File: config.mk
export PLATFORM = ihp-sg13g2
export DESIGN_NAME = decode_stage_flat
export DESIGN_NICKNAME = d
export VERILOG_FILES = /design/src/rtl/decode_stage.sv /design/src/rtl/decode_stage_if.sv /design/src/flat_wrapper.sv
export SDC_FILE = /design/constraint.sdc
export NUM_CORES = 1
export LEC_CHECK = 0
export ABC_AREA = 0
export BUFFER_PORTS_ARGS = -buffer_cell sg13g2_buf_2
export CAP_MARGIN = 15
export CORE_ASPECT_RATIO = 0.6
export CORE_MARGIN = 17
export CORE_UTILIZATION = 50
export DETAILED_ROUTE_END_ITERATION = 16
export PLACE_DENSITY = 0.92
export SYNTH_ARGS = -nofsm -noshare
export SYNTH_HDL_FRONTEND = slang
export SYNTH_SLANG_ARGS = --single-unit
File: constraint.sdc
create_clock -name clk -period 1.75 [get_ports clk]
set_input_delay 0.2625 -clock clk [delete_from_list [all_inputs] [get_ports clk]]
set_output_delay 0.2625 -clock clk [all_outputs]
set_load 0.02 [all_outputs]
File: src/rtl/decode_stage.sv
// Registered MIPS control decode with valid/ready handshake, load-use stall and flush.
// Optional branch resolution (branch_taken/branch_offset) under DECODE_BRANCH_RESOLVE_EN.
package decode_pkg;
  localparam logic [5:0] OP_RTYPE = 6'h00, OP_BEQ  = 6'h04, OP_BNE   = 6'h05;
  localparam logic [5:0] OP_ADDI  = 6'h08, OP_ADDIU = 6'h09, OP_SLTI = 6'h0A, OP_SLTIU = 6'h0B;
  localparam logic [5:0] OP_ANDI  = 6'h0C, OP_ORI  = 6'h0D, OP_XORI  = 6'h0E, OP_LUI = 6'h0F;
  localparam logic [5:0] OP_LB  = 6'h20, OP_LH  = 6'h21, OP_LWL = 6'h22, OP_LW  = 6'h23;
  localparam logic [5:0] OP_LBU = 6'h24, OP_LHU = 6'h25, OP_LWR = 6'h26;
  localparam logic [5:0] OP_SB  = 6'h28, OP_SH  = 6'h29, OP_SWL = 6'h2A, OP_SW  = 6'h2B, OP_SWR = 6'h2E;

  localparam logic [5:0] FN_ADD = 6'h20, FN_ADDU = 6'h21, FN_SUB = 6'h22, FN_SUBU = 6'h23;
  localparam logic [5:0] FN_AND = 6'h24, FN_OR   = 6'h25, FN_XOR = 6'h26, FN_NOR  = 6'h27;
  localparam logic [5:0] FN_SLT = 6'h2A, FN_SLTU = 6'h2B;

  localparam logic [5:0] ALU_ADD = 6'd0, ALU_SUB = 6'd1, ALU_AND = 6'd2, ALU_OR   = 6'd3;
  localparam logic [5:0] ALU_XOR = 6'd4, ALU_NOR = 6'd5, ALU_SLT = 6'd6, ALU_SLTU = 6'd7;
endpackage

module decode_stage
  import decode_pkg::*;
#(
  parameter int XLEN           = 32,
  parameter int REG_ADDR_W     = 5,
  parameter int ALU_OP_W       = 6,
  parameter int LOAD_USE_STALL = 1
) (
  input  logic           clk,
  input  logic           rst_n,
  input  logic           flush,
  decode_stage_if.slave  bus
);

  localparam int CNT_W = (LOAD_USE_STALL > 0) ? $clog2(LOAD_USE_STALL + 1) : 1;

  typedef struct packed {
    logic [XLEN-1:0]       alu_a;
    logic [XLEN-1:0]       alu_b;
    logic [ALU_OP_W-1:0]   alu_op;
    logic [REG_ADDR_W-1:0] reg_w;
    logic                  reg_write_en;
    logic                  mem_read;
    logic                  mem_write;
    logic                  is_branch;
    logic                  illegal;
`ifdef DECODE_BRANCH_RESOLVE_EN
    logic                  branch_taken;
    logic [XLEN-1:0]       branch_offset;
`endif
  } bundle_t;

  logic [5:0]            opcode, func;
  logic [15:0]           imm16;
  logic [REG_ADDR_W-1:0] rs_idx, rt_idx, rd_idx;

  assign opcode = bus.instr[31:26];
  assign func   = bus.instr[5:0];
  assign imm16  = bus.instr[15:0];
  assign rs_idx = REG_ADDR_W'(bus.instr[25:21]);
  assign rt_idx = REG_ADDR_W'(bus.instr[20:16]);
  assign rd_idx = REG_ADDR_W'(bus.instr[15:11]);

  bundle_t d;
  logic    writes, use_rd, reads_rt, legal;

  always_comb begin
    // NOTE: every signal driven here gets a default first, so no path can infer a latch.
    d        = '0;
    d.alu_a  = bus.rs_data;
    d.alu_b  = bus.rt_data;
    d.alu_op = ALU_OP_W'(ALU_ADD);
    writes   = 1'b0;
    use_rd   = 1'b0;
    reads_rt = 1'b0;
    legal    = 1'b1;

    case (opcode)
      OP_RTYPE: begin
        writes   = 1'b1;
        use_rd   = 1'b1;
        reads_rt = 1'b1;
        case (func)
          FN_ADD, FN_ADDU: d.alu_op = ALU_OP_W'(ALU_ADD);
          FN_SUB, FN_SUBU: d.alu_op = ALU_OP_W'(ALU_SUB);
          FN_AND:          d.alu_op = ALU_OP_W'(ALU_AND);
          FN_OR:           d.alu_op = ALU_OP_W'(ALU_OR);
          FN_XOR:          d.alu_op = ALU_OP_W'(ALU_XOR);
          FN_NOR:          d.alu_op = ALU_OP_W'(ALU_NOR);
          FN_SLT:          d.alu_op = ALU_OP_W'(ALU_SLT);
          FN_SLTU:         d.alu_op = ALU_OP_W'(ALU_SLTU);
          default:         legal    = 1'b0;
        endcase
      end
      OP_BEQ, OP_BNE: begin
        d.is_branch = 1'b1;
        reads_rt    = 1'b1;
        d.alu_op    = ALU_OP_W'(ALU_SUB);
      end
      OP_ADDI, OP_ADDIU, OP_SLTI, OP_SLTIU: begin
        writes  = 1'b1;
        d.alu_b = XLEN'($signed(imm16));
        if (opcode == OP_SLTI)       d.alu_op = ALU_OP_W'(ALU_SLT);
        else if (opcode == OP_SLTIU) d.alu_op = ALU_OP_W'(ALU_SLTU);
      end
      OP_ANDI, OP_ORI, OP_XORI: begin
        writes  = 1'b1;
        d.alu_b = XLEN'(imm16);
        if (opcode == OP_ANDI)     d.alu_op = ALU_OP_W'(ALU_AND);
        else if (opcode == OP_ORI) d.alu_op = ALU_OP_W'(ALU_OR);
        else                       d.alu_op = ALU_OP_W'(ALU_XOR);
      end
      OP_LUI: begin
        writes  = 1'b1;
        d.alu_a = '0;
        d.alu_b = XLEN'($signed({imm16, 16'h0000}));
      end
      OP_LB, OP_LH, OP_LWL, OP_LW, OP_LBU, OP_LHU, OP_LWR: begin
        writes     = 1'b1;
        d.mem_read = 1'b1;
        d.alu_b    = XLEN'($signed(imm16));
      end
      OP_SB, OP_SH, OP_SWL, OP_SW, OP_SWR: begin
        reads_rt    = 1'b1;
        d.mem_write = 1'b1;
        d.alu_b     = XLEN'($signed(imm16));
      end
      default: legal = 1'b0;
    endcase

    // Illegal encodings still flow down the pipe, but as a harmless ADD with no side effects.
    d.illegal = !legal;
    if (!legal) d.alu_op = ALU_OP_W'(ALU_ADD);
    d.reg_w        = use_rd ? rd_idx : rt_idx;
    d.reg_write_en = writes && legal && (d.reg_w != '0);

`ifdef DECODE_BRANCH_RESOLVE_EN
    d.branch_taken  = ((opcode == OP_BEQ) && (bus.rs_data == bus.rt_data)) ||
                      ((opcode == OP_BNE) && (bus.rs_data != bus.rt_data));
    d.branch_offset = XLEN'($signed({imm16, 2'b00}));
`endif
  end

  bundle_t               out_q;
  logic                  out_valid_q;
  logic [CNT_W-1:0]      cnt;
  logic [REG_ADDR_W-1:0] load_dst;
  logic                  hazard, xfer;

  assign hazard = (cnt != '0) &&
                  ((rs_idx == load_dst) || (reads_rt && (rt_idx == load_dst)));
  assign bus.in_ready = (!out_valid_q || bus.out_ready) && !hazard && !flush;
  assign xfer         = bus.in_valid && bus.in_ready;

  always_ff @(posedge clk or negedge rst_n) begin
    if (!rst_n) begin
      out_q       <= '0;
      out_valid_q <= 1'b0;
      cnt         <= '0;
      load_dst    <= '0;
    end else if (flush) begin
      out_valid_q <= 1'b0;
      cnt         <= '0;
    end else begin
      // NOTE: sequential state uses non-blocking assignments so every register sees pre-edge values.
      if (xfer) begin
        out_q       <= d;
        out_valid_q <= 1'b1;
      end else if (bus.out_ready) begin
        out_valid_q <= 1'b0;
      end

      if (xfer && d.mem_read && (rt_idx != '0)) begin
        load_dst <= rt_idx;
        cnt      <= CNT_W'(LOAD_USE_STALL);
      end else if ((cnt != '0) && bus.out_ready) begin
        cnt <= cnt - CNT_W'(1);
      end
    end
  end

  assign bus.out_valid        = out_valid_q;
  assign bus.out_alu_a        = out_q.alu_a;
  assign bus.out_alu_b        = out_q.alu_b;
  assign bus.out_alu_op       = out_q.alu_op;
  assign bus.out_reg_w        = out_q.reg_w;
  assign bus.out_reg_write_en = out_q.reg_write_en;
  assign bus.out_mem_read     = out_q.mem_read;
  assign bus.out_mem_write    = out_q.mem_write;
  assign bus.out_is_branch    = out_q.is_branch;
  assign bus.out_illegal      = out_q.illegal;
`ifdef DECODE_BRANCH_RESOLVE_EN
  assign bus.branch_taken     = out_q.branch_taken;
  assign bus.branch_offset    = out_q.branch_offset;
`endif

endmodule

File: src/rtl/decode_stage_if.sv
// Handshake/bundle bus between register-read, decode_stage and execute.
// Branch-resolve signals exist only when DECODE_BRANCH_RESOLVE_EN is defined.
interface decode_stage_if #(
  parameter int XLEN       = 32,
  parameter int REG_ADDR_W = 5,
  parameter int ALU_OP_W   = 6
);
  logic                  in_valid;
  logic                  in_ready;
  logic [31:0]           instr;
  logic [XLEN-1:0]       rs_data;
  logic [XLEN-1:0]       rt_data;
  logic                  out_valid;
  logic                  out_ready;
  logic [XLEN-1:0]       out_alu_a;
  logic [XLEN-1:0]       out_alu_b;
  logic [ALU_OP_W-1:0]   out_alu_op;
  logic [REG_ADDR_W-1:0] out_reg_w;
  logic                  out_reg_write_en;
  logic                  out_mem_read;
  logic                  out_mem_write;
  logic                  out_is_branch;
  logic                  out_illegal;
`ifdef DECODE_BRANCH_RESOLVE_EN
  logic                  branch_taken;
  logic [XLEN-1:0]       branch_offset;
`endif

  // Upstream/downstream side of the stage.
  modport master (
    output in_valid, instr, rs_data, rt_data, out_ready,
    input  in_ready, out_valid, out_alu_a, out_alu_b, out_alu_op, out_reg_w,
           out_reg_write_en, out_mem_read, out_mem_write, out_is_branch, out_illegal
`ifdef DECODE_BRANCH_RESOLVE_EN
    , input branch_taken, branch_offset
`endif
  );

  // The decode stage itself.
  modport slave (
    input  in_valid, instr, rs_data, rt_data, out_ready,
    output in_ready, out_valid, out_alu_a, out_alu_b, out_alu_op, out_reg_w,
           out_reg_write_en, out_mem_read, out_mem_write, out_is_branch, out_illegal
`ifdef DECODE_BRANCH_RESOLVE_EN
    , output branch_taken, branch_offset
`endif
  );
endinterface

File: src/flat_wrapper.sv
// flat-port wrapper written by rule: the top's interface ports become plain ports
module decode_stage_flat import decode_pkg::*;
#(
  parameter int XLEN           = 32,
  parameter int REG_ADDR_W     = 5,
  parameter int ALU_OP_W       = 6,
  parameter int LOAD_USE_STALL = 1
)
  (clk, rst_n, flush, bus_in_valid, bus_instr, bus_rs_data, bus_rt_data, bus_out_ready, bus_in_ready, bus_out_valid, bus_out_alu_a, bus_out_alu_b, bus_out_alu_op, bus_out_reg_w, bus_out_reg_write_en, bus_out_mem_read, bus_out_mem_write, bus_out_is_branch, bus_out_illegal);
  decode_stage_if #(.XLEN(XLEN), .REG_ADDR_W(REG_ADDR_W), .ALU_OP_W(ALU_OP_W)) bus_i ();
  input  logic clk;
  input  logic rst_n;
  input  logic flush;
  input wire logic [$bits(bus_i.in_valid)-1:0] bus_in_valid;
  input wire logic [$bits(bus_i.instr)-1:0] bus_instr;
  input wire logic [$bits(bus_i.rs_data)-1:0] bus_rs_data;
  input wire logic [$bits(bus_i.rt_data)-1:0] bus_rt_data;
  input wire logic [$bits(bus_i.out_ready)-1:0] bus_out_ready;
  output wire logic [$bits(bus_i.in_ready)-1:0] bus_in_ready;
  output wire logic [$bits(bus_i.out_valid)-1:0] bus_out_valid;
  output wire logic [$bits(bus_i.out_alu_a)-1:0] bus_out_alu_a;
  output wire logic [$bits(bus_i.out_alu_b)-1:0] bus_out_alu_b;
  output wire logic [$bits(bus_i.out_alu_op)-1:0] bus_out_alu_op;
  output wire logic [$bits(bus_i.out_reg_w)-1:0] bus_out_reg_w;
  output wire logic [$bits(bus_i.out_reg_write_en)-1:0] bus_out_reg_write_en;
  output wire logic [$bits(bus_i.out_mem_read)-1:0] bus_out_mem_read;
  output wire logic [$bits(bus_i.out_mem_write)-1:0] bus_out_mem_write;
  output wire logic [$bits(bus_i.out_is_branch)-1:0] bus_out_is_branch;
  output wire logic [$bits(bus_i.out_illegal)-1:0] bus_out_illegal;
  assign bus_i.in_valid = bus_in_valid;
  assign bus_i.instr = bus_instr;
  assign bus_i.rs_data = bus_rs_data;
  assign bus_i.rt_data = bus_rt_data;
  assign bus_i.out_ready = bus_out_ready;
  assign bus_in_ready = bus_i.in_ready;
  assign bus_out_valid = bus_i.out_valid;
  assign bus_out_alu_a = bus_i.out_alu_a;
  assign bus_out_alu_b = bus_i.out_alu_b;
  assign bus_out_alu_op = bus_i.out_alu_op;
  assign bus_out_reg_w = bus_i.out_reg_w;
  assign bus_out_reg_write_en = bus_i.out_reg_write_en;
  assign bus_out_mem_read = bus_i.out_mem_read;
  assign bus_out_mem_write = bus_i.out_mem_write;
  assign bus_out_is_branch = bus_i.out_is_branch;
  assign bus_out_illegal = bus_i.out_illegal;
  decode_stage #(.XLEN(XLEN), .REG_ADDR_W(REG_ADDR_W), .ALU_OP_W(ALU_OP_W), .LOAD_USE_STALL(LOAD_USE_STALL)) u_core (.clk(clk), .rst_n(rst_n), .flush(flush), .bus(bus_i));
endmodule
==> flow_summary.yaml <==
outcome:
  outcome: "finished with violations"
  violations: "fanout limit"
finish:
  fin_nets: 731
  num-fill-cells: 715
  area_growth_pct: 29.5
  drive_above_1_share: 0.336
  antennaDiodeCount: 0
  post-route-util: 0.682
  instances_no_fill: 640
  finish.instance_area_mm2: 0.0106
die:
  initial_core_util: 0.527
  rows: 25
  die_w_um: 199
  die_y_um: 133
  nWellTaps: 0
  ios: 183
  die_area_mm2: 0.0265
  core_area_mm2: 0.0156
timing:
  finClkSkew_ps: 2.41
  fin_setup_tns_ps: 0
  slew_viol_final: 0
  hold_viol: 0
  rsz0062_at_grt: "false"
  drv_fanout: 1
  fin_crit_sh: 0.873
  max_slew_margin: 0.818
  worstMarginPinSlew_ps: 456
  max_freq_mhz: 655
  finalSetupViolations: 0
  fin_crit_ps: 1530
worst_setup_path:
  crit_path_end_kind: "register"
  rr_endpoint: "u_core.bus.out_alu_a[6]"
  rrSetupSlack_ps: 220
  slowest_stage: "nor4_2"
  crit_type: "register to register"
  worstPathRequired_ps: 1920
  r2r-start: "u_core.load_dst[1]"
  worstPathCellList: "xor2_1 > nor4_2 > a21o_1 > a21oi_1 > buf_8 > buf_2 > buf_2 > mux2_1"
  r2r_cells: 8
  cp-startpoint: "u_core.load_dst[1]"
  critical_path.max_fanout: 8
  arrival_ps: 1700
  critical_path.max_stage_delay_ps: 230
  path_common_cell: "buf_2"
  critPathLaunchType: "register"
place:
  port_buffers: 179
  place_congestion: 0.607
  dp.cells: 611
  dpl_cell_area_mm2: 0.00980
  hpwl_um: 16800
drt:
  wl_per_cell_um: 31.5
  via_per_inst: 5.76
  drt-pass1-iter-count: 4
  drc: 0
  ant_nets: 0
  vias: 3687
  wl_um: 20200
  drt-initial-drc-count: 245
synth:
  ys_ff_latch: 84
  synth_cells: 411
  synth_commonest_cells: "84 x dfrbpq_1, 82 x mux2_1, 55 x nor2b_1"
  ys_top_cells_by_area: "dfrbpq_1 50%, mux2_1 18%, nor2b_1 6.1%"
  yosysTopAreaCell: "dfrbpq_1"
  synth_flop_cell: "dfrbpq_1"
  ys_warn_count: 1
  synth.distinct_cells: 33
  seq_area_frac_synth: 0.502
  synth_area_mm2: 0.00820
  synth_top_cell_area_share: 0.502
  synth.most_common_cell: "dfrbpq_1"
  syn_area_per_cell_um2: 19.9
cts:
  tritoncts: "built"
  numCtsBuffers: 17
  clockBufferDepth: 2
  htreeDepth: 4
  path_clk_slew_ps: 30
  cts.sinks: 84
  cts_resized: 0
  post-cts-setup-buffer-count: 0
  root_buffer: "buf_8"
  worstSkewPairLatency_ps: 290
  cts_hold_buffers: 0
worst_hold_path:
  hold_depth: 2
  holdPathEnd: "u_core.cnt"
  worstHoldStart: "flush"
  min_path_type: "input port to register"
grt:
  grt_pass1_vias: 4164
  track_usage: 0.101
  grt_max_degree: 17
  grt_pass1_wl_um: 30100
  grt_overflow_total: 0
  grt_antenna_before_repair: 0
pwr:
  ir_worst_vdd_v: 0.00708
  finalPower_mw: 6.22
  power_density_mw_per_mm2: 586
  leakage_nw: 398
job:
  maxCapViolCount: 0
==> through the flow <==
step | hold slack [ps] | setup WS, ps
final | 134 | 223
after detailed placement | 296 | 122
after global routing | 111 | 147
after global placement | 296 | 163
after floorplan | 282 | 517
after CTS | 113 | 221
==> worst max-delay path: cells and delay by family (launching register included) <==
family | cells | cell delay (ps)
xor+xnor | 1 | 130
compound gates | 2 | 270
simple gates | 1 | 230
mux | 1 | 160
buf+inv | 3 | 410
flops | 1 | 210
==> per-layer routing <==
| metal | global-route usage | wire, um | share of wire | vias up |
|---|---|---|---|---|
| Metal1 | - | - | - | 1916 |
| Metal2 | 0.220 | 9580 | 0.48 | 1697 |
| Metal3 | 0.185 | 10300 | 0.51 | 72 |
| Metal4 | 0.00185 | 312 | 0.015 | 2 |
| Metal5 | 0 | 1 | 0.000050 | - |
==> layout by cell type, fill, tap and decap left out, types with 8 or more instances in the layout <==
| cell type | Yosys | layout |
|---|---|---|
| buf_1 | 8 | 44 |
| buf_16 | 2 | 16 |
| o21ai_1 | 8 | 8 |
| nand2_1 | 22 | 22 |
| nand3_1 | 20 | 20 |
| buf_2 | 11 | 183 |
| nand2b_1 | 28 | 28 |
| mux2_1 | 82 | 82 |
| nor2b_1 | 55 | 55 |
| a21o_1 | 19 | 19 |
| dfrbpq_1 | 84 | 84 |
| inv_1 | 7 | 19 |
==> registers in the layout (all words and copies together), names as in the netlist, 3 cells and up <==
register	count
u_core.bus.out_alu_a	32
u_core.bus.out_alu_b	32
u_core.bus.out_alu_op	3
u_core.bus.out_reg_w	5
u_core.load_dst	5
==> worst max path at each step <==
stage                                     to  slack (ps)  cells after the start
floorplan            u_core.bus.out_alu_a[0]         520                      9
global placement     u_core.bus.out_alu_b[3]         160                      8
detailed placement  u_core.bus.out_alu_b[17]         120                      8
CTS                  u_core.bus.out_alu_a[6]         220                      8
global route         u_core.bus.out_alu_a[1]         150                      8
finish               u_core.bus.out_alu_a[6]         220                      8
==> cell families (layout without fill, tap and decap cells) <==
logic type | Yosys count | count (layout) | synth area share
flip-flops | 84 | 84 | 0.502
AND/OR/NAND/NOR | 155 | 155 | 0.177
buffers and inverters | 40 | 267 | 0.0609
AO/OA/AOI/OAI | 36 | 36 | 0.0518
XOR/XNOR | 8 | 8 | 0.0142
multiplexers | 87 | 87 | 0.194
other | 1 | 3 | 0.000885
==> report_power, final <==
group	internal [mW]	total (mW)	switching, mW
Clock	1.39	2.00	0.618
Combinational	0.518	1.04	0.522
Sequential	3.02	3.17	0.152
Total	4.93	6.22	1.29
==> cell type report <==
class / count / area [um2] / area share
clock buffers: 17 / 749 / 0.0706
repair buffers: 230 / 2040 / 0.192
flip-flops and latches: 84 / 4120 / 0.388
inverters: 8 / 45.4 / 0.00427
tie cells: 3 / 21.8 / 0.00205
clock inverters: 12 / 65.3 / 0.00615
multi-input cells: 286 / 3580 / 0.337
No activity file was read; power rests on OpenSTA's default activity.
